Note: the PDK is modified. The flow below ran on ASAP7 with modified .lib files, in which the cells' delays, pin capacitances and power were randomly rescaled. The results are therefore not those of the original ASAP7. The other PDK files (.lef, .gds, wire RC) are unchanged.

### config.mk
export PLATFORM = asap7
export DESIGN_NAME = fpga_cfg_master_flat
export DESIGN_NICKNAME = d
export VERILOG_FILES = /design/src/rtl/fpga_cfg_if.sv /design/src/rtl/fpga_cfg_master.sv /design/src/flat_wrapper.sv
export SDC_FILE = /design/constraint.sdc
export NUM_CORES = 1
export LEC_CHECK = 0
export ABC_AREA = 1
export BC_NLDM_LIB_FILES = /design/modified/asap7sc7p5t_AO_RVT_FF_nldm_211120.lib /design/modified/asap7sc7p5t_INVBUF_RVT_FF_nldm_220122.lib /design/modified/asap7sc7p5t_OA_RVT_FF_nldm_211120.lib /design/modified/asap7sc7p5t_SIMPLE_RVT_FF_nldm_211120.lib /design/modified/asap7sc7p5t_SEQ_RVT_FF_nldm_220123.lib
export BUFFER_PORTS_ARGS = -buffer_cell BUFx2_ASAP7_75t_R
export CAP_MARGIN = 20
export CORE_UTILIZATION = 40
export CORNER = BC
export CTS_CLUSTER_DIAMETER = 40
export CTS_CLUSTER_SIZE = 30
export DETAILED_ROUTE_END_ITERATION = 10
export SETUP_SLACK_MARGIN = 10.0
export SYNTH_ARGS = -nofsm -noshare
export SYNTH_HDL_FRONTEND = slang
export SYNTH_SLANG_ARGS = --single-unit
### constraint.sdc
# times in ps, capacitances in fF
create_clock -name i_mainclk -period 269 [get_ports i_mainclk]
set_input_delay 40.35 -clock i_mainclk [delete_from_list [all_inputs] [get_ports i_mainclk]]
set_output_delay 40.35 -clock i_mainclk [all_outputs]
set_load 0.5 [all_outputs]
### src/rtl/fpga_cfg_if.sv
// fpga_cfg_if: host/backend signal bundle around the configuration master
interface fpga_cfg_if #(parameter int CFG_WIDTH = 8);
  logic i_ready;
  logic [CFG_WIDTH-1:0] i_cfg_word;
  logic i_start;
  logic o_resetbAll;
  logic o_sclk;
  logic o_sdout;
  logic o_busy;
  logic o_done;
  logic o_timeout;
  modport master(
    input i_ready, i_cfg_word, i_start,
    output o_resetbAll, o_sclk, o_sdout, o_busy, o_done, o_timeout
  );
  modport slave(
    output i_ready, i_cfg_word, i_start,
    input o_resetbAll, o_sclk, o_sdout, o_busy, o_done, o_timeout
  );
endinterface

### src/rtl/fpga_cfg_master.sv
// fpga_cfg_master: backend reset hold, MSB-first serial config shift, ready/timeout handshake
module fpga_cfg_master #(
  parameter int CFG_WIDTH = 8,
  parameter int SCLK_DIV = 2,
  parameter int RST_HOLD = 4,
  parameter int READY_TIMEOUT = 64
) (
  input logic i_mainclk,
  input logic i_resetbFPGA,
  fpga_cfg_if.master bus
);
  localparam int MX0 = RST_HOLD > 2 * SCLK_DIV ? RST_HOLD : 2 * SCLK_DIV;
  localparam int MX = MX0 > READY_TIMEOUT ? MX0 : READY_TIMEOUT;
  localparam int CW = $clog2(MX + 1);
  localparam int BW = $clog2(CFG_WIDTH + 1);
  typedef enum logic [2:0] {HOLD, SHIFT, WAIT_READY, DONE, TIMEOUT} state_t;
  state_t state, state_n;
  logic [CW-1:0] cnt, cnt_n;
  logic [BW-1:0] bit_cnt, bit_cnt_n;
  logic [CFG_WIDTH-1:0] shadow, shadow_n;
  logic resetb_all, sclk, sdout, busy, done, timeout;
  logic resetb_all_n, sclk_n, sdout_n, busy_n, done_n, timeout_n;
  assign bus.o_resetbAll = resetb_all;
  assign bus.o_sclk = sclk;
  assign bus.o_sdout = sdout;
  assign bus.o_busy = busy;
  assign bus.o_done = done;
  assign bus.o_timeout = timeout;
  always_comb begin
    state_n = state;
    cnt_n = cnt + CW'(1);
    bit_cnt_n = bit_cnt;
    shadow_n = shadow;
    resetb_all_n = resetb_all;
    sclk_n = sclk;
    sdout_n = sdout;
    busy_n = busy;
    done_n = done;
    timeout_n = timeout;
    case (state)
      HOLD: begin
        busy_n = 1'b1;
        if (cnt == CW'(RST_HOLD - 1)) begin
          state_n = SHIFT;
          cnt_n = '0;
          bit_cnt_n = '0;
          resetb_all_n = 1'b1;
          shadow_n = bus.i_cfg_word;
          sdout_n = bus.i_cfg_word[CFG_WIDTH-1];
          sclk_n = 1'b0;
        end
      end
      SHIFT: begin
        sclk_n = cnt == CW'(SCLK_DIV - 1) ? 1'b1 : sclk;
        if (cnt == CW'(2 * SCLK_DIV - 1)) begin
          cnt_n = '0;
          sclk_n = 1'b0;
          bit_cnt_n = bit_cnt + BW'(1);
          shadow_n = shadow << 1;
          state_n = bit_cnt == BW'(CFG_WIDTH - 1) ? WAIT_READY : SHIFT;
          sdout_n = bit_cnt == BW'(CFG_WIDTH - 1) ? 1'b0 : shadow_n[CFG_WIDTH-1];
        end
      end
      WAIT_READY: begin
        if (bus.i_ready) begin
          state_n = DONE;
          done_n = 1'b1;
          busy_n = 1'b0;
        end else if (cnt == CW'(READY_TIMEOUT - 1)) begin
          state_n = TIMEOUT;
          timeout_n = 1'b1;
          busy_n = 1'b0;
          resetb_all_n = 1'b0;
        end
      end
      DONE, TIMEOUT: begin
        cnt_n = cnt;
        if (bus.i_start) begin
          state_n = HOLD;
          cnt_n = '0;
          resetb_all_n = 1'b0;
          done_n = 1'b0;
          timeout_n = 1'b0;
          busy_n = 1'b1;
        end
      end
      default: state_n = HOLD;
    endcase
  end
  always_ff @(posedge i_mainclk) begin
    if (!i_resetbFPGA) begin
      state <= HOLD;
      cnt <= '0;
      bit_cnt <= '0;
      shadow <= '0;
      resetb_all <= 1'b0;
      sclk <= 1'b0;
      sdout <= 1'b0;
      busy <= 1'b0;
      done <= 1'b0;
      timeout <= 1'b0;
    end else begin
      state <= state_n;
      cnt <= cnt_n;
      bit_cnt <= bit_cnt_n;
      shadow <= shadow_n;
      resetb_all <= resetb_all_n;
      sclk <= sclk_n;
      sdout <= sdout_n;
      busy <= busy_n;
      done <= done_n;
      timeout <= timeout_n;
    end
  end
endmodule
### src/flat_wrapper.sv
// flat-port wrapper written by rule: the top's interface ports become plain ports
module fpga_cfg_master_flat 
#(
  parameter int CFG_WIDTH = 8,
  parameter int SCLK_DIV = 2,
  parameter int RST_HOLD = 4,
  parameter int READY_TIMEOUT = 64
)
  (i_mainclk, i_resetbFPGA, bus_i_ready, bus_i_cfg_word, bus_i_start, bus_o_resetbAll, bus_o_sclk, bus_o_sdout, bus_o_busy, bus_o_done, bus_o_timeout);
  fpga_cfg_if #(.CFG_WIDTH(CFG_WIDTH)) bus_i ();
  input logic i_mainclk;
  input logic i_resetbFPGA;
  input wire logic [$bits(bus_i.i_ready)-1:0] bus_i_ready;
  input wire logic [$bits(bus_i.i_cfg_word)-1:0] bus_i_cfg_word;
  input wire logic [$bits(bus_i.i_start)-1:0] bus_i_start;
  output wire logic [$bits(bus_i.o_resetbAll)-1:0] bus_o_resetbAll;
  output wire logic [$bits(bus_i.o_sclk)-1:0] bus_o_sclk;
  output wire logic [$bits(bus_i.o_sdout)-1:0] bus_o_sdout;
  output wire logic [$bits(bus_i.o_busy)-1:0] bus_o_busy;
  output wire logic [$bits(bus_i.o_done)-1:0] bus_o_done;
  output wire logic [$bits(bus_i.o_timeout)-1:0] bus_o_timeout;
  assign bus_i.i_ready = bus_i_ready;
  assign bus_i.i_cfg_word = bus_i_cfg_word;
  assign bus_i.i_start = bus_i_start;
  assign bus_o_resetbAll = bus_i.o_resetbAll;
  assign bus_o_sclk = bus_i.o_sclk;
  assign bus_o_sdout = bus_i.o_sdout;
  assign bus_o_busy = bus_i.o_busy;
  assign bus_o_done = bus_i.o_done;
  assign bus_o_timeout = bus_i.o_timeout;
  fpga_cfg_master #(.CFG_WIDTH(CFG_WIDTH), .SCLK_DIV(SCLK_DIV), .RST_HOLD(RST_HOLD), .READY_TIMEOUT(READY_TIMEOUT)) u_core (.i_mainclk(i_mainclk), .i_resetbFPGA(i_resetbFPGA), .bus(bus_i));
endmodule
### asap7_excerpts/config.mk
# Some lines of asap7/config.mk
# A value set with ?= is a default, which the design's own settings replace.
export DONT_USE_CELLS          = *x1p*_ASAP7* *xp*_ASAP7*
export DONT_USE_CELLS          += SDF* ICG*
export IO_PLACER_H             ?= M4
export IO_PLACER_V             ?= M5
export MIN_ROUTING_LAYER       ?= M2
export MIN_CLK_ROUTING_LAYER   ?= M4
export MAX_ROUTING_LAYER       ?= M7
### asap7_excerpts/tech.lef
# Some lines of asap7/lef/asap7_tech_1x_201209.lef
LAYER M1
  TYPE ROUTING ;
  DIRECTION VERTICAL ;
  PITCH 0.036 ;
  WIDTH 0.018 ;
END M1
LAYER M2
  TYPE ROUTING ;
  DIRECTION HORIZONTAL ;
  WIDTH 0.018 ;
  PITCH 0.045 0.036 ;
END M2
LAYER M3
  TYPE ROUTING ;
  DIRECTION VERTICAL ;
  PITCH 0.036 ;
  WIDTH 0.018 ;
END M3
LAYER M4
  TYPE ROUTING ;
  DIRECTION HORIZONTAL ;
  PITCH 0.048 ;
  WIDTH 0.024 ;
END M4
LAYER M5
  TYPE ROUTING ;
  DIRECTION VERTICAL ;
  PITCH 0.048 ;
  WIDTH 0.024 ;
END M5
LAYER M6
  TYPE ROUTING ;
  DIRECTION HORIZONTAL ;
  PITCH 0.064 ;
  WIDTH 0.032 ;
END M6
LAYER M7
  TYPE ROUTING ;
  DIRECTION VERTICAL ;
  PITCH 0.064 ;
  WIDTH 0.032 ;
  TYPE ROUTING ;
  DIRECTION VERTICAL ;
END M7
# Some lines of asap7/lef/asap7sc7p5t_28_R_1x_220121a.lef
SITE asap7sc7p5t
  CLASS CORE ;
  SIZE 0.054 BY 0.270 ;
END asap7sc7p5t
### asap7_excerpts/setRC.tcl
# Some lines of asap7/setRC.tcl
# kohm/um and fF/um, for estimates until the routed wires are extracted.
set_layer_rc -layer M2 -resistance 4.62311E-02 -capacitance 1.84542E-01
set_layer_rc -layer M3 -resistance 3.63251E-02 -capacitance 1.53955E-01
set_layer_rc -layer M4 -resistance 2.03083E-02 -capacitance 1.89434E-01
set_layer_rc -layer M5 -resistance 1.93005E-02 -capacitance 1.71593E-01
set_layer_rc -layer M6 -resistance 1.18619E-02 -capacitance 1.76146E-01
set_layer_rc -layer M7 -resistance 1.25311E-02 -capacitance 1.47030E-01
set_wire_rc -signal -resistance 3.23151E-02 -capacitance 1.73323E-01
set_wire_rc -clock -resistance 5.13971E-02 -capacitance 1.44549E-01
### asap7_excerpts/modified/cells.lib
/* modified .lib: these are not the original PDK's values */
/* Excerpt of the modified library that the flow read. Cells: for some kinds of gate, the type with
   the most instances after synthesis (run 1). Some cells of the worst setup path after synthesis
   (run 1) are included. Delay tables are given for some arcs of that path, cut to the rows and
   columns near its slews and loads. Further tables are examples, with their first few index points
   only. All files have the units and conditions of the first. Everything else is left out. */
/* /design/modified/asap7sc7p5t_AO_RVT_FF_nldm_211120.lib (modified) */
library (asap7sc7p5t_AO_RVT_FF_nldm_211120) {
  delay_model : table_lookup;
  capacitive_load_unit (1,ff);
  leakage_power_unit : "1pW";
  time_unit : "1ps";
  voltage_unit : "1V";
  nom_voltage : 0.77;
  lu_table_template (delay_template_7x7_x1) {
    variable_1 : input_net_transition;
    variable_2 : total_output_net_capacitance;
  }
  power_lut_template (power_template_7x7_x1) {
    variable_1 : input_transition_time;
    variable_2 : total_output_net_capacitance;
  }
  cell (AOI21x1_ASAP7_75t_R) {
    area : 0.11664;
    leakage_power () {
      value : 58.1707;
    }
    pin (Y) {
      direction : output;
      function : "(!A1 * !B) + (!A2 * !B)";
      timing () {
        related_pin : "A1";
        timing_sense : negative_unate;
        timing_type : combinational;
        cell_rise (delay_template_7x7_x1) {
          index_1 ("5, 10, 20");
          index_2 ("0.36, 0.72");
          values ( \
            "4.11802, 4.83302", \
            "4.76676, 5.56162", \
            "5.65435, 6.56959" \
          );
        }
      }
      internal_power () {
        related_pin : "B";
        when : "(!A1 * !A2)";
        rise_power (power_template_7x7_x1) {
          index_1 ("5, 10, 20");
          index_2 ("0.36, 0.72");
          values ( \
            "0.165648, 0.168087", \
            "0.16286, 0.164213", \
            "0.165025, 0.165509" \
          );
        }
      }
    }
    pin (A1) {
      direction : input;
      capacitance : 1.1902;
      rise_capacitance : 1.17435;
      fall_capacitance : 1.1902;
    }
    pin (A2) {
      direction : input;
      capacitance : 1.04618;
      rise_capacitance : 1.04529;
      fall_capacitance : 1.04618;
    }
    pin (B) {
      direction : input;
      capacitance : 1.19196;
      rise_capacitance : 1.19196;
      fall_capacitance : 1.18956;
    }
  }
}
/* /design/modified/asap7sc7p5t_INVBUF_RVT_FF_nldm_220122.lib (modified) */
library (asap7sc7p5t_INVBUF_RVT_FF_nldm_211120) {
  lu_table_template (delay_template_7x7_x1) {
    variable_1 : input_net_transition;
    variable_2 : total_output_net_capacitance;
  }
  cell (BUFx6f_ASAP7_75t_R) {
    area : 0.1458;
    leakage_power () {
      value : 221.791;
    }
    pin (Y) {
      direction : output;
      function : "A";
      timing () {
        related_pin : "A";
        timing_sense : positive_unate;
        timing_type : combinational;
        cell_rise (delay_template_7x7_x1) {
          index_1 ("5, 10, 20");
          index_2 ("2.88, 5.76");
          values ( \
            "8.60829, 9.91629", \
            "9.8215, 11.1229", \
            "11.7736, 13.0901" \
          );
        }
      }
    }
    pin (A) {
      direction : input;
      capacitance : 1.54647;
      rise_capacitance : 1.54647;
      fall_capacitance : 1.54236;
    }
  }
  cell (INVx1_ASAP7_75t_R) {
    area : 0.04374;
    leakage_power () {
      value : 22.8313;
    }
    pin (Y) {
      direction : output;
      function : "!A";
    }
    pin (A) {
      direction : input;
      capacitance : 0.55381;
      rise_capacitance : 0.553779;
      fall_capacitance : 0.55381;
    }
  }
  cell (INVx6_ASAP7_75t_R) {
    area : 0.11664;
    pin (Y) {
      direction : output;
      function : "!A";
      timing () {
        related_pin : "A";
        timing_sense : negative_unate;
        timing_type : combinational;
        cell_rise (delay_template_7x7_x1) {
          index_1 ("5, 10, 20, 40");
          index_2 ("5.76, 11.52");
          values ( \
            "5.26043, 7.69369", \
            "6.68706, 9.187", \
            "8.72195, 12.0272", \
            "11.5469, 15.9637" \
          );
        }
      }
    }
    pin (A) {
      direction : input;
      capacitance : 3.13189;
      rise_capacitance : 3.13189;
      fall_capacitance : 3.13004;
    }
  }
}
/* /design/modified/asap7sc7p5t_OA_RVT_FF_nldm_211120.lib (modified) */
library (asap7sc7p5t_OA_RVT_FF_nldm_211120) {
  lu_table_template (delay_template_7x7_x1) {
    variable_1 : input_net_transition;
    variable_2 : total_output_net_capacitance;
  }
  cell (OA21x2_ASAP7_75t_R) {
    area : 0.10206;
    leakage_power () {
      value : 100.634;
    }
    pin (Y) {
      direction : output;
      function : "(A1 * B) + (A2 * B)";
      timing () {
        related_pin : "A1";
        timing_sense : positive_unate;
        timing_type : combinational;
        cell_rise (delay_template_7x7_x1) {
          index_1 ("10, 20, 40");
          index_2 ("1.44, 2.88");
          values ( \
            "11.9057, 13.6678", \
            "13.8563, 15.6003", \
            "16.7153, 18.5029" \
          );
        }
      }
    }
    pin (A1) {
      direction : input;
      capacitance : 0.630724;
      rise_capacitance : 0.622322;
      fall_capacitance : 0.630724;
    }
    pin (A2) {
      direction : input;
      capacitance : 0.66146;
      rise_capacitance : 0.66146;
      fall_capacitance : 0.661389;
    }
    pin (B) {
      direction : input;
      capacitance : 0.649047;
      rise_capacitance : 0.649047;
      fall_capacitance : 0.641837;
    }
  }
}
/* /design/modified/asap7sc7p5t_SIMPLE_RVT_FF_nldm_211120.lib (modified) */
library (asap7sc7p5t_SIMPLE_RVT_FF_nldm_250407) {
  lu_table_template (delay_template_7x7) {
    variable_1 : input_net_transition;
    variable_2 : total_output_net_capacitance;
  }
  power_lut_template (power_template_7x7) {
    variable_1 : input_transition_time;
    variable_2 : total_output_net_capacitance;
  }
  cell (AND2x4_ASAP7_75t_R) {
    area : 0.1458;
    pin (Y) {
      direction : output;
      function : "(A * B)";
      timing () {
        related_pin : "A";
        timing_sense : positive_unate;
        timing_type : combinational;
        cell_rise (delay_template_7x7) {
          index_1 ("5, 10");
          index_2 ("2.88, 5.76");
          values ( \
            "11.7521, 13.8258", \
            "12.5611, 14.6352" \
          );
        }
      }
    }
    pin (A) {
      direction : input;
      capacitance : 1.00418;
      rise_capacitance : 1.00418;
      fall_capacitance : 0.984055;
    }
    pin (B) {
      direction : input;
      capacitance : 0.967697;
      rise_capacitance : 0.965979;
      fall_capacitance : 0.967697;
    }
  }
  cell (AND3x1_ASAP7_75t_R) {
    area : 0.08748;
    cell_leakage_power : 37.3997;
    leakage_power () {
      value : 37.3997;
    }
    pin (Y) {
      direction : output;
      function : "(A * B * C)";
    }
    pin (A) {
      direction : input;
      capacitance : 0.581457;
      rise_capacitance : 0.580656;
      fall_capacitance : 0.581457;
    }
    pin (B) {
      direction : input;
      capacitance : 0.545078;
      rise_capacitance : 0.545078;
      fall_capacitance : 0.535136;
    }
    pin (C) {
      direction : input;
      capacitance : 0.574421;
      rise_capacitance : 0.574421;
      fall_capacitance : 0.563795;
    }
  }
  cell (NAND2x1_ASAP7_75t_R) {
    area : 0.08748;
    cell_leakage_power : 32.8603;
    leakage_power () {
      value : 32.8603;
    }
    pin (Y) {
      direction : output;
      function : "(!A) + (!B)";
    }
    pin (A) {
      direction : input;
      capacitance : 0.981872;
      rise_capacitance : 0.981872;
      fall_capacitance : 0.951232;
    }
    pin (B) {
      direction : input;
      capacitance : 0.9833;
      rise_capacitance : 0.981835;
      fall_capacitance : 0.9833;
    }
  }
  cell (NAND2x2_ASAP7_75t_R) {
    area : 0.1458;
    pin (Y) {
      direction : output;
      function : "(!A) + (!B)";
      timing () {
        related_pin : "A";
        timing_sense : negative_unate;
        timing_type : combinational;
        cell_rise (delay_template_7x7) {
          index_1 ("20, 40");
          index_2 ("1.44, 2.88");
          values ( \
            "11.7362, 14.0687", \
            "15.7223, 18.7221" \
          );
        }
      }
    }
    pin (A) {
      direction : input;
      capacitance : 1.91017;
      rise_capacitance : 1.91017;
      fall_capacitance : 1.85293;
    }
    pin (B) {
      direction : input;
      capacitance : 2.0218;
      rise_capacitance : 2.01833;
      fall_capacitance : 2.0218;
    }
  }
  cell (NOR2x1_ASAP7_75t_R) {
    area : 0.08748;
    cell_leakage_power : 23.8539;
    leakage_power () {
      value : 23.8539;
    }
    pin (Y) {
      direction : output;
      function : "(!A * !B)";
      internal_power () {
        related_pin : "B";
        rise_power (power_template_7x7) {
          index_1 ("5, 10");
          index_2 ("0.72, 1.44, 2.88");
          values ( \
            "0.285561, 0.29216, 0.297468", \
            "0.278223, 0.283696, 0.290909" \
          );
        }
      }
    }
    pin (A) {
      direction : input;
      capacitance : 1.02407;
      rise_capacitance : 0.989585;
      fall_capacitance : 1.02407;
    }
    pin (B) {
      direction : input;
      capacitance : 1.03794;
      rise_capacitance : 1.03794;
      fall_capacitance : 1.0361;
    }
  }
  cell (NOR2x2_ASAP7_75t_R) {
    area : 0.1458;
    pin (Y) {
      direction : output;
      function : "(!A * !B)";
      timing () {
        related_pin : "B";
        timing_sense : negative_unate;
        timing_type : combinational;
        cell_fall (delay_template_7x7) {
          index_1 ("5, 10, 20, 40");
          index_2 ("2.88, 5.76, 11.52, 23.04");
          values ( \
            "5.31853, 7.72289, 12.405, 21.6828", \
            "6.33884, 8.77114, 13.4861, 22.7855", \
            "7.97157, 10.8653, 15.6485, 24.9797", \
            "10.1086, 13.8917, 19.8193, 29.4051" \
          );
        }
      }
    }
    pin (A) {
      direction : input;
      capacitance : 1.98181;
      rise_capacitance : 1.91645;
      fall_capacitance : 1.98181;
    }
    pin (B) {
      direction : input;
      capacitance : 2.09299;
      rise_capacitance : 2.09299;
      fall_capacitance : 2.08902;
    }
  }
  cell (OR4x1_ASAP7_75t_R) {
    area : 0.10206;
    cell_leakage_power : 59.4124;
    leakage_power () {
      value : 59.4124;
    }
    pin (Y) {
      direction : output;
      function : "(A) + (B) + (C) + (D)";
      timing () {
        related_pin : "A";
        timing_sense : positive_unate;
        timing_type : combinational;
        cell_rise (delay_template_7x7) {
          index_1 ("5, 10, 20");
          index_2 ("0.72, 1.44");
          values ( \
            "8.9615, 10.8118", \
            "10.2419, 12.0945", \
            "12.007, 13.8965" \
          );
        }
      }
    }
    pin (A) {
      direction : input;
      capacitance : 0.56496;
      rise_capacitance : 0.56496;
      fall_capacitance : 0.563627;
    }
    pin (B) {
      direction : input;
      capacitance : 0.527735;
      rise_capacitance : 0.517844;
      fall_capacitance : 0.527735;
    }
    pin (C) {
      direction : input;
      capacitance : 0.526607;
      rise_capacitance : 0.515713;
      fall_capacitance : 0.526607;
    }
    pin (D) {
      direction : input;
      capacitance : 0.542181;
      rise_capacitance : 0.530336;
      fall_capacitance : 0.542181;
    }
  }
  cell (XOR2x1_ASAP7_75t_R) {
    area : 0.17496;
    cell_leakage_power : 116.155;
    leakage_power () {
      value : 116.155;
    }
    pin (Y) {
      direction : output;
      function : "(A * !B) + (!A * B)";
      timing () {
        related_pin : "A";
        timing_sense : non_unate;
        timing_type : combinational;
        cell_rise (delay_template_7x7) {
          index_1 ("5, 10");
          index_2 ("0.72, 1.44, 2.88");
          values ( \
            "6.79907, 8.44925, 11.6425", \
            "7.74611, 9.40381, 12.6216" \
          );
        }
      }
    }
    pin (A) {
      direction : input;
      capacitance : 1.68345;
      rise_capacitance : 1.68345;
      fall_capacitance : 1.67082;
    }
    pin (B) {
      direction : input;
      capacitance : 1.67995;
      rise_capacitance : 1.67995;
      fall_capacitance : 1.61916;
    }
  }
}
/* /design/modified/asap7sc7p5t_SEQ_RVT_FF_nldm_220123.lib (modified) */
library (asap7sc7p5t_SEQ_RVT_FF_nldm_220123) {
  lu_table_template (delay_template_7x7) {
    variable_1 : input_net_transition;
    variable_2 : total_output_net_capacitance;
  }
  power_lut_template (passive_power_template_7x1) {
    variable_1 : input_transition_time;
  }
  cell (DFFHQNx1_ASAP7_75t_R) {
    area : 0.2916;
    leakage_power () {
      value : 113.024;
    }
    pin (QN) {
      direction : output;
      function : "IQN";
      timing () {
        related_pin : "CLK";
        timing_sense : non_unate;
        timing_type : rising_edge;
        cell_fall (delay_template_7x7) {
          index_1 ("5, 10, 20");
          index_2 ("2.88, 5.76");
          values ( \
            "28.6802, 34.7936", \
            "29.7355, 35.8483", \
            "31.6054, 37.7201" \
          );
        }
      }
    }
    pin (CLK) {
      direction : input;
      capacitance : 0.417608;
      rise_capacitance : 0.413959;
      fall_capacitance : 0.417608;
      internal_power () {
        when : "(!D * !QN)";
        fall_power (passive_power_template_7x1) {
          index_1 ("5, 10");
          values ( \
            "0.576651, 0.571996" \
          );
        }
      }
    }
    pin (D) {
      direction : input;
      capacitance : 0.49708;
      rise_capacitance : 0.49708;
      fall_capacitance : 0.495405;
    }
    ff (IQN,IQNN) {
      clocked_on : "CLK";
      next_state : "!D";
    }
  }
}
# results with the modified .lib
Yosys cells after proc, flatten, opt, wreduce, memory -nomap -nowiden
Index checks and enable logic that the tools add are counted.
Storage, ports and cells
  logic and storage cells: 78
  register bits: 27
  input port bits: 12
  output and inout bits: 6
Cells by class
  reduce and logical (&&, ||, !) cells: 13
  add/sub/neg operators: 2
  equality and inequality tests: 16
  muxes and demuxes: 37
Operators by type and width (number)
  7-bit 2-to-1 mux: 4
  7-bit one-hot mux with 2 select lines: 2
  1-bit 2-to-1 mux: 15
  3-bit 2-to-1 mux: 5
  3-bit one-hot mux with 4 select lines: 1
  3-bit AND reduction: 4
  4-bit 2-to-1 mux: 2
  1-bit one-hot mux with 2 select lines: 4
  4-bit one-hot mux with 2 select lines: 1
  4-bit AND reduction: 2
  7-bit by 1-bit adder with 7-bit output, second input constant: 1
  7-bit by 1-bit equality test with 1-bit output, second input constant: 1
  7-bit by 2-bit equality test with 1-bit output, second input constant: 1
  7-bit by 6-bit equality test with 1-bit output, second input constant: 1
  3-bit by 2-bit equality test with 1-bit output, second input constant: 2
  2-bit by 1-bit inequality test with 1-bit output, second input constant: 3
  2-bit inequality test, second input constant: 3
  1-bit one-hot mux with 3 select lines: 2
  5-bit AND reduction: 1
  4-bit by 1-bit adder with 4-bit output, second input constant: 1
  4-bit by 3-bit equality test with 1-bit output, second input constant: 1
  2-bit nonzero test: 2
  2-bit OR reduction: 2
  3-bit by 1-bit equality test with 1-bit output, second input constant: 1
  other kinds (6): 6

Depth between registers and ports, before layout
Gate-level depths: netlist (run 1).
  depth after elaboration: 4
  mapped depth: 9
  mapped depth without buffers: 8

Worst setup path after synthesis (run 1)
Ideal clock, no wire load.
  kind: flip-flop to flip-flop
  start point: reg u_core.cnt[2]
  end point: reg u_core.bit_cnt[2]
  path buffers: 0
  data required time: 258.8 ps
  cell stages (with the launch flop): 8
  data arrival time: 112.5 ps
  clock period less this slack: 122.7 ps
  slack: 146.3 ps
  library setup time: 10.2 ps
  cell sequence: DFFHQNx1 NAND2x2 NOR2x2 NAND2x2 NOR2x2 INVx6 OA21x2 AND2x4
Between the ends
  cells in the longest elaborated chain, start to end: 3
  elaborated cells between the ends (all ways): 4
  those cells by class: 3 x eq/ne; 1 x reduce/logical
RTL lines
  start: declaration: RTL line fpga_cfg_master.sv:18  | logic [CW-1:0] cnt, cnt_n;
  start signal: assignment: RTL line fpga_cfg_master.sv:104  | cnt <= cnt_n;
  7-bit by 2-bit equality test with 1-bit output *: RTL line fpga_cfg_master.sv:43, fpga_cfg_master.sv:55
  2-bit by 1-bit inequality test with 1-bit output (no line)
  3-bit AND reduction (no line) *
  end signal: assignment: RTL line fpga_cfg_master.sv:105  | bit_cnt <= bit_cnt_n;
  end: declaration: RTL line fpga_cfg_master.sv:19  | logic [BW-1:0] bit_cnt, bit_cnt_n;
Mark *: on every way between the ends. The rest lies on a longest branch, timed or not.
A chain may end at the register's enable or synchronous reset.

Worst setup path after layout (run 1)
  start point: reg u_core.state[0]
  end point: reg u_core.state[0]
Between the ends
  cells in the longest elaborated chain, start to end: 4
  elaborated cells between the ends (all ways): 12
  those cells by class: 8 x eq/ne; 1 x mux; 3 x reduce/logical
RTL lines
  start: declaration: RTL line fpga_cfg_master.sv:17  | state_t state, state_n;
  start signal: assignment: RTL line fpga_cfg_master.sv:103  | state <= state_n;
  3-bit by 2-bit equality test with 1-bit output / 3-bit equality test (equally long branches): RTL line fpga_cfg_master.sv:40  | case (state)
  2-bit OR reduction: RTL line fpga_cfg_master.sv:40
  2-bit inequality test (no line)
  4-bit AND reduction (no line)
Several ways; a longest one is shown, not always the timed one.

The excerpt's cells in the synthesized netlist (run 1)
Cells by type
  DFFHQNx1: number 27, area 7.873 um2
  INVx1: number 23, area 1.006 um2
  NOR2x1: number 21, area 1.837 um2
  AOI21x1: number 20, area 2.333 um2
  OA21x2: number 16, area 1.633 um2
  NOR2x2: number 10, area 1.458 um2
  NAND2x1: number 6, area 0.525 um2
  AND3x1: number 5, area 0.437 um2
  NAND2x2: number 4, area 0.583 um2
  BUFx6f: number 3, area 0.437 um2
  XOR2x1: number 1, area 0.175 um2
  AND2x4: number 1, area 0.146 um2
  INVx6: number 1, area 0.117 um2
  OR4x1: number 1, area 0.102 um2
  other types (20): number 55, area 6.955 um2
  total: number 194, area 25.617 um2

Slew, load and delay along the worst setup path after synthesis (run 1)
Ideal clock, no wire load.
Launch
  kind: flip-flop to flip-flop
  clock arrival at the launching flip-flop: 0.0 ps
Arc by arc
  DFFHQNx1: pins CLK -> QN, transitions rise -> fall, input transition 0.0 ps, load 5.60 fF, cell delay 33.4 ps, arrival at the output 33.4 ps
  NAND2x2: pins A -> Y, transitions fall -> rise, input transition 25.8 ps, load 1.92 fF, cell delay 13.7 ps, arrival at the output 47.1 ps
  NOR2x2: pins A -> Y, transitions rise -> fall, input transition 14.7 ps, load 4.11 fF, cell delay 9.1 ps, arrival at the output 56.2 ps
  NAND2x2: pins B -> Y, transitions fall -> rise, input transition 11.0 ps, load 3.13 fF, cell delay 10.3 ps, arrival at the output 66.5 ps
  NOR2x2: pins B -> Y, transitions rise -> fall, input transition 15.3 ps, load 9.64 fF, cell delay 13.1 ps, arrival at the output 79.5 ps
  INVx6: pins A -> Y, transitions fall -> rise, input transition 19.6 ps, load 8.42 fF, cell delay 10.1 ps, arrival at the output 89.7 ps
  OA21x2: pins A1 -> Y, transitions rise -> rise, input transition 12.5 ps, load 1.60 fF, cell delay 12.6 ps, arrival at the output 102.3 ps
  AND2x4: pins A -> Y, transitions rise -> rise, input transition 6.4 ps, load 0.50 fF, cell delay 10.3 ps, arrival at the output 112.5 ps
End of the path
  data arrival time: 112.5 ps
  data required time: 258.8 ps
  slack: 146.3 ps

# results with the modified .lib
==> impl.org, run 1 <==
** Status
- Result of the run :: finished clean

** Place
- The congestion estimate from routability-driven global placement came to 0.518.
- Detailed placement finished with a half-perimeter wire length of 319 um.
- Port buffering added 17 buffers.

** Floorplan
- Width of the die :: 10.0 um
- Pin placement for this block handled 18 I/O pins.
- Die extent in y :: 10.0 um
- Effective utilization at floorplan :: 41.2%
- Floorplan core area :: 62.2 um2
- The floorplan step defined a die boundary enclosing 100 um2.
- Site row count :: 29

** Setup path
- The critical path is of the reg2reg type.
- Delay contributed by the slowest stage of the critical path :: 49 ps
- Sequence of cells on the critical path :: INVx1 > NAND3x2 > AOI21x1 > NOR3x2 > AND3x1 > NOR2x2
- Gate family responsible for the most delay along the worst path :: simple AND/OR/NAND/NOR gates
- WP buf/inv :: 1
- Critical path fanouts, max :: 16
- STA classifies the critical path startpoint as a flip-flop.
- The worst setup path is captured at a flip-flop.
- R2R Setup Slk :: 114 ps
- CP max-delay cell :: DFFHQNx1
- Data arrives at the worst endpoint at 185 ps.
- Crit path required time :: 299 ps

** Global route
- Global-route wire length before repair :: 680 um
- The via count of the first global-routing pass came to 1455.
- Global routing consumed, over all layers together, 5.31% of the routing resources.
- Entering global routing, the biggest net connects 17 pins.
- Total overflow reported by the global router :: 0

** Power
- Internal power comes to 0.257 mW.
- Leakage Power :: 11.0 nW
- VDD sags by at most 4.00 mV.
- Share of power burned in registers :: 38.5%
- Summed over all nets, the switching power comes to 0.265 mW.
- Net switching is 50.7% of the power.
- For this design the ratio of total power to cell area is 18700 nW/um2.
- The design draws 0.522 mW.
- The share of total power dissipated in the clock network is 10.4%.
- Combinational cell fraction of total power :: 51.2%

** Cells and area
- The post-route netlist has 35.9% of its cells at a drive strength greater than 1.
- Total inserted antenna cells :: 0
- The final layout contains 222 nets.
- Compared with the post-synthesis result, the final layout area differs by 9.05%.

** STA
- At the pin with the least slew margin, the transition time is 72.1 ps.
- The final number of max-transition violations came to 0.
- The worst path needs 155 ps of the cycle, external delays included.
- Fin crit share :: 57.6%
- Timing would allow up to 6.45 GHz.
- After routing, the total negative slack on setup checks comes to 0 ps.
- Count of final setup violators :: 0
- Largest clock skew in the final design :: 2.55 ps
- Slew headroom :: 77.5%
- The final count of hold timing violations is 0.
- Setup repair after global routing left no endpoint under its margin.

** CTS
- The clock net in this run drives a total of 27 sinks.
- Post-CTS setup repair buffer count :: 0
- For the worst-skew pair, the clock arrives at the later sink with an insertion delay of 28 ps.
- Clock-pin transition on the worst setup and hold timing paths :: 23 ps
- Root cell of the clock tree :: BUFx2
- TritonCTS built the clock tree.
- Post_cts resized :: 0
- The number of hold buffers added after CTS was 0.
- Max Buffers Root-to-Sink :: 2
- Deepest level of the CTS H-tree :: 1
- Cts bufs inserted :: 3

** Synth
- Counting every net in the synthesized netlist gives 206.
- By area the synthesized netlist is led by DFFHQNx1 31%, AOI21x1 9.1%, NOR2x1 7.2%.
- Async set-or-reset flop fraction in the synthesized netlist :: 0%
- Post-synth top flop :: DFFHQNx1
- Flip-flop and latch count after synthesis :: 27
- The synthesized netlist contains 34 unique library cells.
- After synthesis, the mean cell area works out to 0.132 um2.
- Summing every instance area after synthesis gives 25.6 um2.
- Summing the sequential cell areas from Yosys gives 30.7% of the chip area.
- Sorting the synthesized cells by how often they occur yields 27 x DFFHQNx1, 23 x INVx1, 21 x NOR2x1.
- Number of warnings issued by yosys :: 1
- In the post-synthesis netlist, the cell with the most instances is DFFHQNx1.
- Synthesized netlist cell count :: 194
- Fraction of post-synthesis cell area in the top cell type by area :: 30.7%
- Summed over all instances, the cell type with the most area after synthesis is DFFHQNx1.

** Flow run
- Maxcap violations :: 0

** Drt
- The routed design has 394 um of wire.
- Via total after detailed routing :: 1553
- The pre-antenna-repair detailed-routing pass consisted of 3 iterations.
- For this block, the initial DRC count from the detailed router was 28.
- Antenna Violating Nets Remaining :: 0
- Remaining DRCs :: 0
- After detailed routing, the average wire length per cell comes to 1.48 um.
- After detailed routing, the number of vias per cell comes to 5.82.

** Hold path
- Class of the most critical hold timing path :: in2reg
## path summary, 6_finish.rpt
path | from | endpoint | cells past startpoint
worst max-delay path | u_core.state[0] | u_core.state[0] | 6
worst min-delay path | bus_i_cfg_word[7] | u_core.bus.o_sdout | 3
worst max register to register | u_core.state[0] | u_core.state[0] | 6
worst min register to register | u_core.bit_cnt[1] | u_core.bit_cnt[1] | 1
## cell type report
cell class / count / area (um2)
Inverter: 31 / 1.57
Multi-Input combinational cell: 129 / 15.2
Fill cell: 326 / 34.2
Tap cell: 58 / 1.69
Clock inverter: 1 / 0.0437
Sequential cell: 27 / 7.87
Clock buffer: 3 / 0.219
Timing Repair Buffer: 18 / 1.33
## per-stage QoR
step | hold slack, ps | std cells | cell area [um2] | utilization (%) | setup WS (ps)
2_1_floorplan | 25.8 | 194 | 25.6 | - | 146
3_3_place_gp | 27.1 | 263 | 27.7 | 44.5 | 117
3_5_place_dp | 26.9 | 263 | 27.7 | 44.5 | 115
4_1_cts | 21.1 | 267 | 27.9 | 44.9 | 116
5_1_grt | 20.3 | 267 | 27.9 | 44.9 | 107
6_report | 21.3 | 267 | 27.9 | 44.9 | 114
## worst register-to-register path, delay by kind of cell (launching register included)
kind	cells	stage delay, ps
AO/OA/AOI/OAI	1	21
buffers and inverters	1	23
flip-flops	1	49
AND/OR/NAND/NOR	4	64
## power by group through the flow
stage	registers, mW	clock network, mW	logic (mW)
finish	0.201	0.0540	0.267
global route	0.203	0.0606	0.284
CTS	0.201	0.0557	0.270
detailed placement	0.207	0	0.269
global placement	0.206	0	0.269
floorplan	0.188	0	0.266
## flip-flops by register name, indices dropped and copies added (netlist names)
signal / flops
u_core.cnt: 7
u_core.bus.o_done: 1
u_core.bus.o_sclk: 1
u_core.state: 3
u_core.bus.o_timeout: 1
u_core.shadow: 7
u_core.bus.o_sdout: 1
u_core.bit_cnt: 4
u_core.bus.o_busy: 1
u_core.bus.o_resetbAll: 1
## per-layer routing
metal,track usage (%),vias to the layer above,wire length [um]
M7,0,-,0
M3,9.90,37,180
M6,0,0,0
M4,1.77,8,23
M5,1.46,0,5
M1,-,661,-
M2,12.7,847,185
## cell usage in the layout, fill, tap and decap left out, types with 4 or more instances in the layout
cell type and count:
DFFHQNx1 27, INVx1 24, NOR2x1 21, AOI21x1 20, BUFx2 20, AO21x1 17, OA21x2 16, NOR2x2 10
NAND2x1 6, INVx2 5, AND3x1 5, NAND2x2 4
## cells by family after synthesis
kind of cell              count (synthesis)  share of synthesized area [%]
AOI/OAI and AO/OA                        67                           30.0
and+or+nand+nor                          60                           28.1
buffers and inverters                    38                           9.90
DFF                                      27                           30.7
xor gates and xnor gates                  2                           1.31
No activity file was read; power rests on OpenSTA's default activity.
==> run 2: changes to the inputs <==
==> constraint.sdc (replaced) <==
# times in ps, capacitances in fF
create_clock -name i_mainclk -period 160 [get_ports i_mainclk]
set_input_delay 24 -clock i_mainclk [delete_from_list [all_inputs] [get_ports i_mainclk]]
set_output_delay 24 -clock i_mainclk [all_outputs]
set_load 0.5 [all_outputs]
# results with the modified .lib
==> run 2 against run 1 <==
- combinational power rose by 73%
- setup slack got worse by 87 ps
- sequential cell count did not move
- global-route usage fell by 0.21 points
- utilization rose by 0.42 points
- die area did not move
- first-iteration DRC count fell by 68%
- highest routed layer unchanged
- sequential power rose by 65%
- via count fell by 2.4%
==> impl.org, run 2 (synthesis results as in run 1) <==
** Status
- The run finished with clean final reports.

** Cells and area
- Synthesis-to-finish area growth :: 10.1%
- The utilization after layout came to 45.4% (+0.42 points).
- The finished layout cell area came to 28.2 um2 (+0.94%).
- Total inserted antenna cells :: 0 (unchanged)
- Most frequent standard cell in the layout excluding fill and tap cells :: DFFHQNx1
- The layout filler cell count is 330 (+1.2%).
- The top cell types in the final layout, fill and taps aside, are 27 x DFFHQNx1, 24 x INVx1, 21 x NOR2x1.
- Number of nets in the layout :: 225 (+1.4%)
- Largest registers :: u_core.cnt x7, u_core.shadow x7, u_core.bit_cnt x4
- Proportion of layout cells with a drive suffix above 1 :: 36.8% (+0.91 points)

** Power
- The power density over the cells is 31300 nW/um2 (+67%).
- The total design power is 0.882 mW (+69%).
- The cell leakage power was 11.3 nW (+2.1%).
- The maximum VDD drop was 6.36 mV (+59%).

** Hold path
- Class of the most critical hold timing path :: in2reg

** STA
- Final-report hold violation count :: 0 (unchanged)
- Time the final worst path needs with I/O delays and setup :: 133 ps (-21.6 ps)
- Count of final setup violators :: 0 (unchanged)
- Setup repair after global routing left no endpoint under its margin.
- Slew headroom :: 85.2% (+7.8 points)
- The period utilization was 83.4% (+26 points).
- The achievable frequency came to 7.49 GHz (+16%).
- Worst slew pin tran :: 47.2 ps (-24.9 ps)
- Largest clock skew in the final design :: 2.05 ps (-0.500 ps)
- Total negative slack for setup checks :: 0 ps (unchanged)
- Pins over their slew limit :: 0 (unchanged)

** Global route
- The sum of overflow across all layers after global routing is 0 (unchanged).
- The via count of the first global-routing pass is 1400 (-3.8%).
- The global-route wire length before repair was 652 um (-4.1%).
- The pin count of the biggest net entering global routing is 17 (unchanged).
- Aggregate global-route resource usage :: 5.10% (-0.21 points)

** CTS
- Post_cts resized :: 0 (unchanged)
- Cts bufs inserted :: 3 (unchanged)
- The number of clock sinks seen by CTS came to 27 (unchanged).
- The clock tree buffer depth is 2 (unchanged).
- The insertion delay to the later sink of the worst-skew pair is 27 ps (about the same).
- Post-CTS setup repair buffer count :: 0 (unchanged)
- Clock-pin transition on the worst setup and hold timing paths :: 22 ps (about the same)
- CTS tree :: done
- The H-tree depth reported by CTS was 1 (unchanged).
- The number of hold buffers added after cts was 0 (unchanged).
- Root cell of the clock tree :: BUFx2

** Floorplan
- The area enclosed by the die boundary came to 100 um2 (unchanged).
- The placeable core region was 62.2 um2 (unchanged).
- The count of standard-cell rows was 29 (unchanged).
- The width of the chip is 10.0 um (unchanged).
- The number of top-level pins was 18 (unchanged).
- Die extent in y :: 10.0 um (unchanged)
- The starting density of the core is 41.2% (unchanged).

** Setup path
- Critical Path Source Type :: flip-flop
- The setup path with the least slack is of type reg2reg.
- Critical path fanouts, max :: 16 (unchanged)
- Worst setup EP type :: flip-flop
- The data arrival time at the worst-slack endpoint was 157 ps (-28 ps).
- The required time of the critical path is 183 ps (-115 ps).

** Flow run
- The max-cap check violation count came to 0 (unchanged).

** Drt
- Per-cell routed wire length :: 1.42 um (-3.9%)
- Via count normalized by instance count :: 5.61 (-3.5%)
- The DRC violation count after routing was 0 (unchanged).
- Detailed router's first-iteration violation count :: 9 (-68%)
- Routed WL :: 383 um (-2.8%)
- Via total after detailed routing :: 1515 (-2.4%)
- The number of detailed-route iterations in the first pass came to 2 (-1).
- Antenna Violating Nets Remaining :: 0 (unchanged)

** Place
- The post-DP HPWL is 315 um (-1.4%).
- Gpl congestion :: 0.517 (about the same)
- Port bufs :: 17 (unchanged)
- The area of placed instances came to 27.9 um2 (+0.95%).
## run 2: changes by cell type in the layout (fill, tap and decap cells not counted), sizes merged
cell  before  now
BUF       21   24
## run 2: layout make-up
| class | count | area (um2) | share of cell area (%) |
|---|---|---|---|
| Clock inverter | 1 | 0.0437 | 0.155 |
| Sequential cell | 27 | 7.87 | 27.9 |
| Inverter | 31 | 1.57 | 5.58 |
| Multi-Input combinational cell | 129 | 15.2 | 53.9 |
| Clock buffer | 3 | 0.219 | 0.776 |
| Tap cell | 58 | 1.69 | 6.00 |
| Timing Repair Buffer | 21 | 1.59 | 5.64 |
## run 2: per-layer routing
layer / vias to the layer above / wire [um] / global-route usage (%)
M5: 0 / 7 / 1.33
M6: 0 / 0 / 0
M7: - / 0 / 0
M1: 667 / - / -
M4: 9 / 23 / 1.60
M3: 43 / 177 / 9.52
M2: 796 / 175 / 12.3
## run 2: path summary, 6_finish.rpt
| path | endpoint | startpoint | cells past startpoint | slack, ps |
|---|---|---|---|---|
| setup / recovery | u_core.bit_cnt[2] | u_core.cnt[2] | 7 | 27 |
| hold / removal | u_core.bus.o_sdout | bus_i_cfg_word[7] | 3 | 6 |
| setup reg to reg | u_core.bit_cnt[2] | u_core.cnt[2] | 7 | 27 |
| hold reg to reg | u_core.bit_cnt[1] | u_core.bit_cnt[1] | 1 | 27 |
## run 2: power by group
| part | internal, mW | switching, mW |
|---|---|---|
| sequential | 0.272 | 0.0592 |
| clock | 0.0219 | 0.0668 |
| combinational | 0.146 | 0.316 |
| total | 0.440 | 0.442 |
## run 2: critical path, stage by stage, from the launching register on
cell	delay, ps
DFFHQNx1	38
NAND2x2	14
NOR2x2	9
NAND2x2	11
NOR2x2	14
INVx6	14
OA21x2	15
AND2x4	10
## run 2: per-stage QoR
stage	cells	hold WS (ps)	worst slack (ps)
6_report	270	5.75	26.6
3_3_place_gp	266	26.9	25.5
4_1_cts	270	5.80	26.9
3_5_place_dp	266	26.9	25.5
5_1_grt	270	4.63	20.9
2_1_floorplan	194	24.0	37.3
==> run 3: changes to the inputs <==
--- a/config.mk
+++ b/config.mk
@@ -5,7 +5,7 @@
 export SDC_FILE = /design/constraint.sdc
 export NUM_CORES = 1
 export LEC_CHECK = 0
-export ABC_AREA = 1
+export ABC_AREA = 0
 export BC_NLDM_LIB_FILES = /design/modified/asap7sc7p5t_AO_RVT_FF_nldm_211120.lib /design/modified/asap7sc7p5t_INVBUF_RVT_FF_nldm_220122.lib /design/modified/asap7sc7p5t_OA_RVT_FF_nldm_211120.lib /design/modified/asap7sc7p5t_SIMPLE_RVT_FF_nldm_211120.lib /design/modified/asap7sc7p5t_SEQ_RVT_FF_nldm_220123.lib
 export BUFFER_PORTS_ARGS = -buffer_cell BUFx2_ASAP7_75t_R
 export CAP_MARGIN = 20
==> constraint.sdc (replaced) <==
# times in ps, capacitances in fF
create_clock -name i_mainclk -period 130 [get_ports i_mainclk]
set_input_delay 19.5 -clock i_mainclk [delete_from_list [all_inputs] [get_ports i_mainclk]]
set_output_delay 19.5 -clock i_mainclk [all_outputs]
set_load 0.5 [all_outputs]
# results with the modified .lib
==> run 3 against run 2 <==
- total power up 19%
- synthesized area decreased by 15%
- via count is 19% higher
- hold slack better by 3.6 ps
- critical path type unchanged
- count of clock-buffer cells in the layout increased by 1
- global-route usage up 1.5 points
==> impl.org, run 3 <==
** Status
- The run finished with clean final reports.

** Synth
- Adder-Cell Fraction of Synth Area :: 0% (unchanged)
- The xor-xnor portion of the synthesized cell area is 0% (-1.3 points).
- Synthesized netlist cell count :: 172 (-11%)
- Among all flip-flop cells after synthesis, the most frequent one is DFFHQNx1.
- Fraction of the yosys area taken by sequential cells :: 36.0% (+5.2 points)
- The post-synthesis async set-or-reset flop share is 0% (unchanged).
- The post-synthesis net count is 184 (-11%).
- Compound-gate portion of the synthesized area :: 30.0% (+0.032 points)
- Combinational family with the most area after synthesis :: compound AO/OA/AOI/OAI gates
- The total number of yosys warnings is 1 (unchanged).
- The most common cell in the synthesized netlist is DFFHQNx1.
- The simple-gate share of the synthesized area was 27.8% (-0.23 points).
- The post-synthesis instance area was 21.9 um2 (-15%).
- Synth Area per Inst :: 0.127 um2 (-3.6%)
- By count the netlist is led by 27 x DFFHQNx1, 19 x INVx1, 16 x OA211x2.
- The biggest area contributor in the post-synthesis netlist is DFFHQNx1.
- Ranked by total cell area, the synthesized netlist is headed by DFFHQNx1 36%, OA211x2 8.5%, AOI211x1 8.0%.
- Fraction of post-synthesis cell area in the top cell type by area :: 36.0% (+5.2 points)
- Number of distinct library cells after synthesis :: 26 (-24%)
- The post-synthesis sequential element count is 27 (unchanged).

** CTS
- The number of clock sinks seen by CTS was 27 (unchanged).
- The number of clock buffers inserted by TritonCTS is 3 (unchanged).
- Clock-pin transition on the worst setup and hold timing paths :: 23 ps (about the same)
- Max Buffers Root-to-Sink :: 2 (unchanged)
- Source-to-sink clock delay at the later pin of the worst-skew pair :: 28 ps (about the same)
- CTS tree :: done
- In this run the clock root is driven by a BUFx2.
- The number of hold buffers added after cts is 0 (unchanged).
- Deepest level of the CTS H-tree :: 1 (unchanged)

** Floorplan
- Floorplan core area :: 53.5 um2 (-14%)
- Die area :: 88.3 um2 (-12%)
- The height of the die came to 9.40 um (-6.0%).
- I/O pin total :: 18 (unchanged)
- Site row count :: 27 (-6.9%)
- The width of the chip is 9.40 um (-6.0%).
- Effective utilization at floorplan :: 40.9% (-0.31 points)

** Drt
- Remaining DRCs :: 0 (unchanged)
- Routed WL :: 463 um (+21%)
- Via total after detailed routing :: 1803 (+19%)
- The number of detailed-route iterations in the first pass was 3 (+1).
- Detailed router's first-iteration violation count :: 59 (+50)
- Per-cell routed wire length :: 1.67 um (+18%)
- The ratio of routed vias to standard cells came to 6.51 (+16%).
- Antenna Violating Nets Remaining :: 0 (unchanged)

** Power
- Clock Power Share :: 12.2% (+2.1 points)
- Switching component of the power :: 0.454 mW (+2.7%)
- Leakage Power :: 15.7 nW (+40%)
- Share of power burned in registers :: 32.7% (-4.9 points)
- Worst vdd rail ir drop :: 7.44 mV (+17%)
- The total design power came to 1.05 mW (+19%).
- The internal power came to 0.598 mW (+36%).
- The power density over the cells came to 36200 nW/um2 (+16%).
- The net switching share of the total power is 43.1% (-7.0 points).
- The combinational share of power came to 55.1% (+2.8 points).

** Cells and area
- The utilization after layout was 54.3% (+9.0 points).
- Total inserted antenna cells :: 0 (unchanged)
- Proportion of layout cells with a drive suffix above 1 :: 50.2% (+13 points)
- The final-stage net count came to 236 (+4.9%).
- In the final layout, the registers with the most flip-flops are u_core.cnt x7, u_core.shadow x7, u_core.bit_cnt x4.
- Most used cells in the layout excluding fill and tap cells :: 25 x BUFx3, 25 x DFFHQNx1, 22 x BUFx2
- Synthesis-to-finish area growth :: 32.8%

** Setup path
- Critical path type :: reg2reg
- The number of cells traversed by the worst register-to-register path was 7 (unchanged).
- Worst setup EP type :: flip-flop
- Critical path fanouts, max :: 5 (-11)
- Crit path required time :: 153 ps (-30 ps)
- The worst setup path is launched from a flip-flop.
- The most critical setup path has its startpoint at u_core.state[1].
- Crit path arrival time :: 152 ps (-5 ps)
- RR Startpoint :: u_core.state[1]
- The worst register-to-register path ends at u_core.state[0].
- R2R Setup Slk :: 1 ps (-25 ps)
- End point of the critical path :: u_core.state[0]

** STA
- Time the final worst path needs with I/O delays and setup :: 129 ps (-4.64 ps)
- The period utilization came to 99.1% (+16 points).
- The final number of max-transition violations came to 0 (unchanged).
- The post-route clock skew is 2.16 ps (+0.108 ps).
- Setup repair after global routing could not meet its margin everywhere.
- Total negative slack for setup checks :: 0 ps (unchanged)
- The achievable frequency is 7.76 GHz (+3.6%).
- Worst slew pin tran :: 33.0 ps (-14.2 ps)
- The number of setup violations in the final report is 0 (unchanged).
- The final count of hold timing violations was 0 (unchanged).
- Slew headroom :: 89.7% (+4.5 points)

** Global route
- The global-route wire length before repair was 759 um (+16%).
- Total overflow reported by the global router :: 0 (unchanged)
- Aggregate global-route resource usage :: 6.56% (+1.5 points)
- Largest net degree at the start of global routing :: 16 (-1)
- The via count of the first global-routing pass is 1725 (+23%).

** Hold path
- Class of the most critical hold timing path :: in2reg

** Flow run
- The max-cap check violation count came to 0 (unchanged).

** Place
- Gpl congestion :: 0.507 (-1.9%)
- The post-DP HPWL is 330 um (+4.9%).
- Port bufs :: 17 (unchanged)
==> run 3: cell types whose count changed after synthesis, moves of 7 or more <==
| cell | delta |
|---|---|
| AOI211x1 | +7 |
| AOI21x1 | -16 |
| NAND2x1 | +8 |
| NOR2x1 | -13 |
| NOR2x2 | -10 |
| OA211x2 | +14 |
| OA21x2 | -9 |
==> run 3: critical path: stages, from the launching register on <==
cell	delay [ps]
DFFHQNx1	34
BUFx3	15
INVx1	8
BUFx3	12
AND4x1	25
AO21x1	10
AO21x1	7
OA211x2	12
==> run 3: layout make-up <==
type | count | area [um2]
fillers | 285 | 24.5
multi-input cells | 119 | 13.4
flip-flops and latches | 27 | 7.90
repair buffers | 53 | 4.88
well taps | 54 | 1.57
inverters | 20 | 0.977
clock buffers | 4 | 0.335
==> run 3: what timing repair did <==
item | 4_1_cts | 5_1_grt
setup endpoints to repair | 26 | 26
gates cloned | 3 | 0
resized for setup | 13 | 9
pin swaps | 14 | 20
setup buffers | 7 | 5
==> run 3: metrics by stage <==
| step | std cells | setup WS, ps | hold WS, ps | cell area (um2) |
|---|---|---|---|---|
| 6_report | 277 | 1.19 | 9.32 | 29.1 |
| 2_1_floorplan | 172 | -1.51 | 22.2 | 22.2 |
| 5_1_grt | 277 | -1.21 | 9.26 | 29.1 |
| 4_1_cts | 272 | 0.722 | 9.00 | 28.2 |
| 3_5_place_dp | 258 | -5.70 | 26.2 | 26.4 |
| 3_3_place_gp | 258 | -3.01 | 26.1 | 26.4 |
==> run 3: how the worst min path moves through the flow <==
stage | slack [ps] | start | cells after the start | to
final | 9 | bus_i_cfg_word[0] | 3 | u_core.shadow[0]
after global routing | 9 | bus_i_cfg_word[0] | 3 | u_core.shadow[0]
after CTS | 9 | bus_i_cfg_word[0] | 3 | u_core.shadow[0]
after detailed placement | 26 | u_core.shadow[4] | 1 | u_core.shadow[4]
after global placement | 26 | u_core.shadow[5] | 1 | u_core.shadow[5]
after floorplan | 22 | i_resetbFPGA | 2 | u_core.shadow[1]
==> run 3: cells by family after synthesis <==
logic type,after synthesis
and+or+nand+nor,64
AOI/OAI and AO/OA,55
DFF,27
buffers and inverters,26
==> run 3: power groups by stage <==
stage	Sequential (mW)	Clock, mW	Combinational [mW]
floorplan	0.353	0	0.352
global placement	0.357	0	0.463
detailed placement	0.357	0	0.468
CTS	0.343	0.130	0.538
global route	0.346	0.137	0.604
finish	0.344	0.129	0.580
==> run 3: routing by layer <==
metal  up-vias  GRT usage (%)  wire length, um  share of wire (%)
M1         720              -                -                  -
M2         956           15.7              184                 40
M3         113           12.7              226                 49
M4          14           1.35               38                8.2
M5           0           2.00               14                3.0
M6           0              0                0                  0
M7           -              0                0                  0
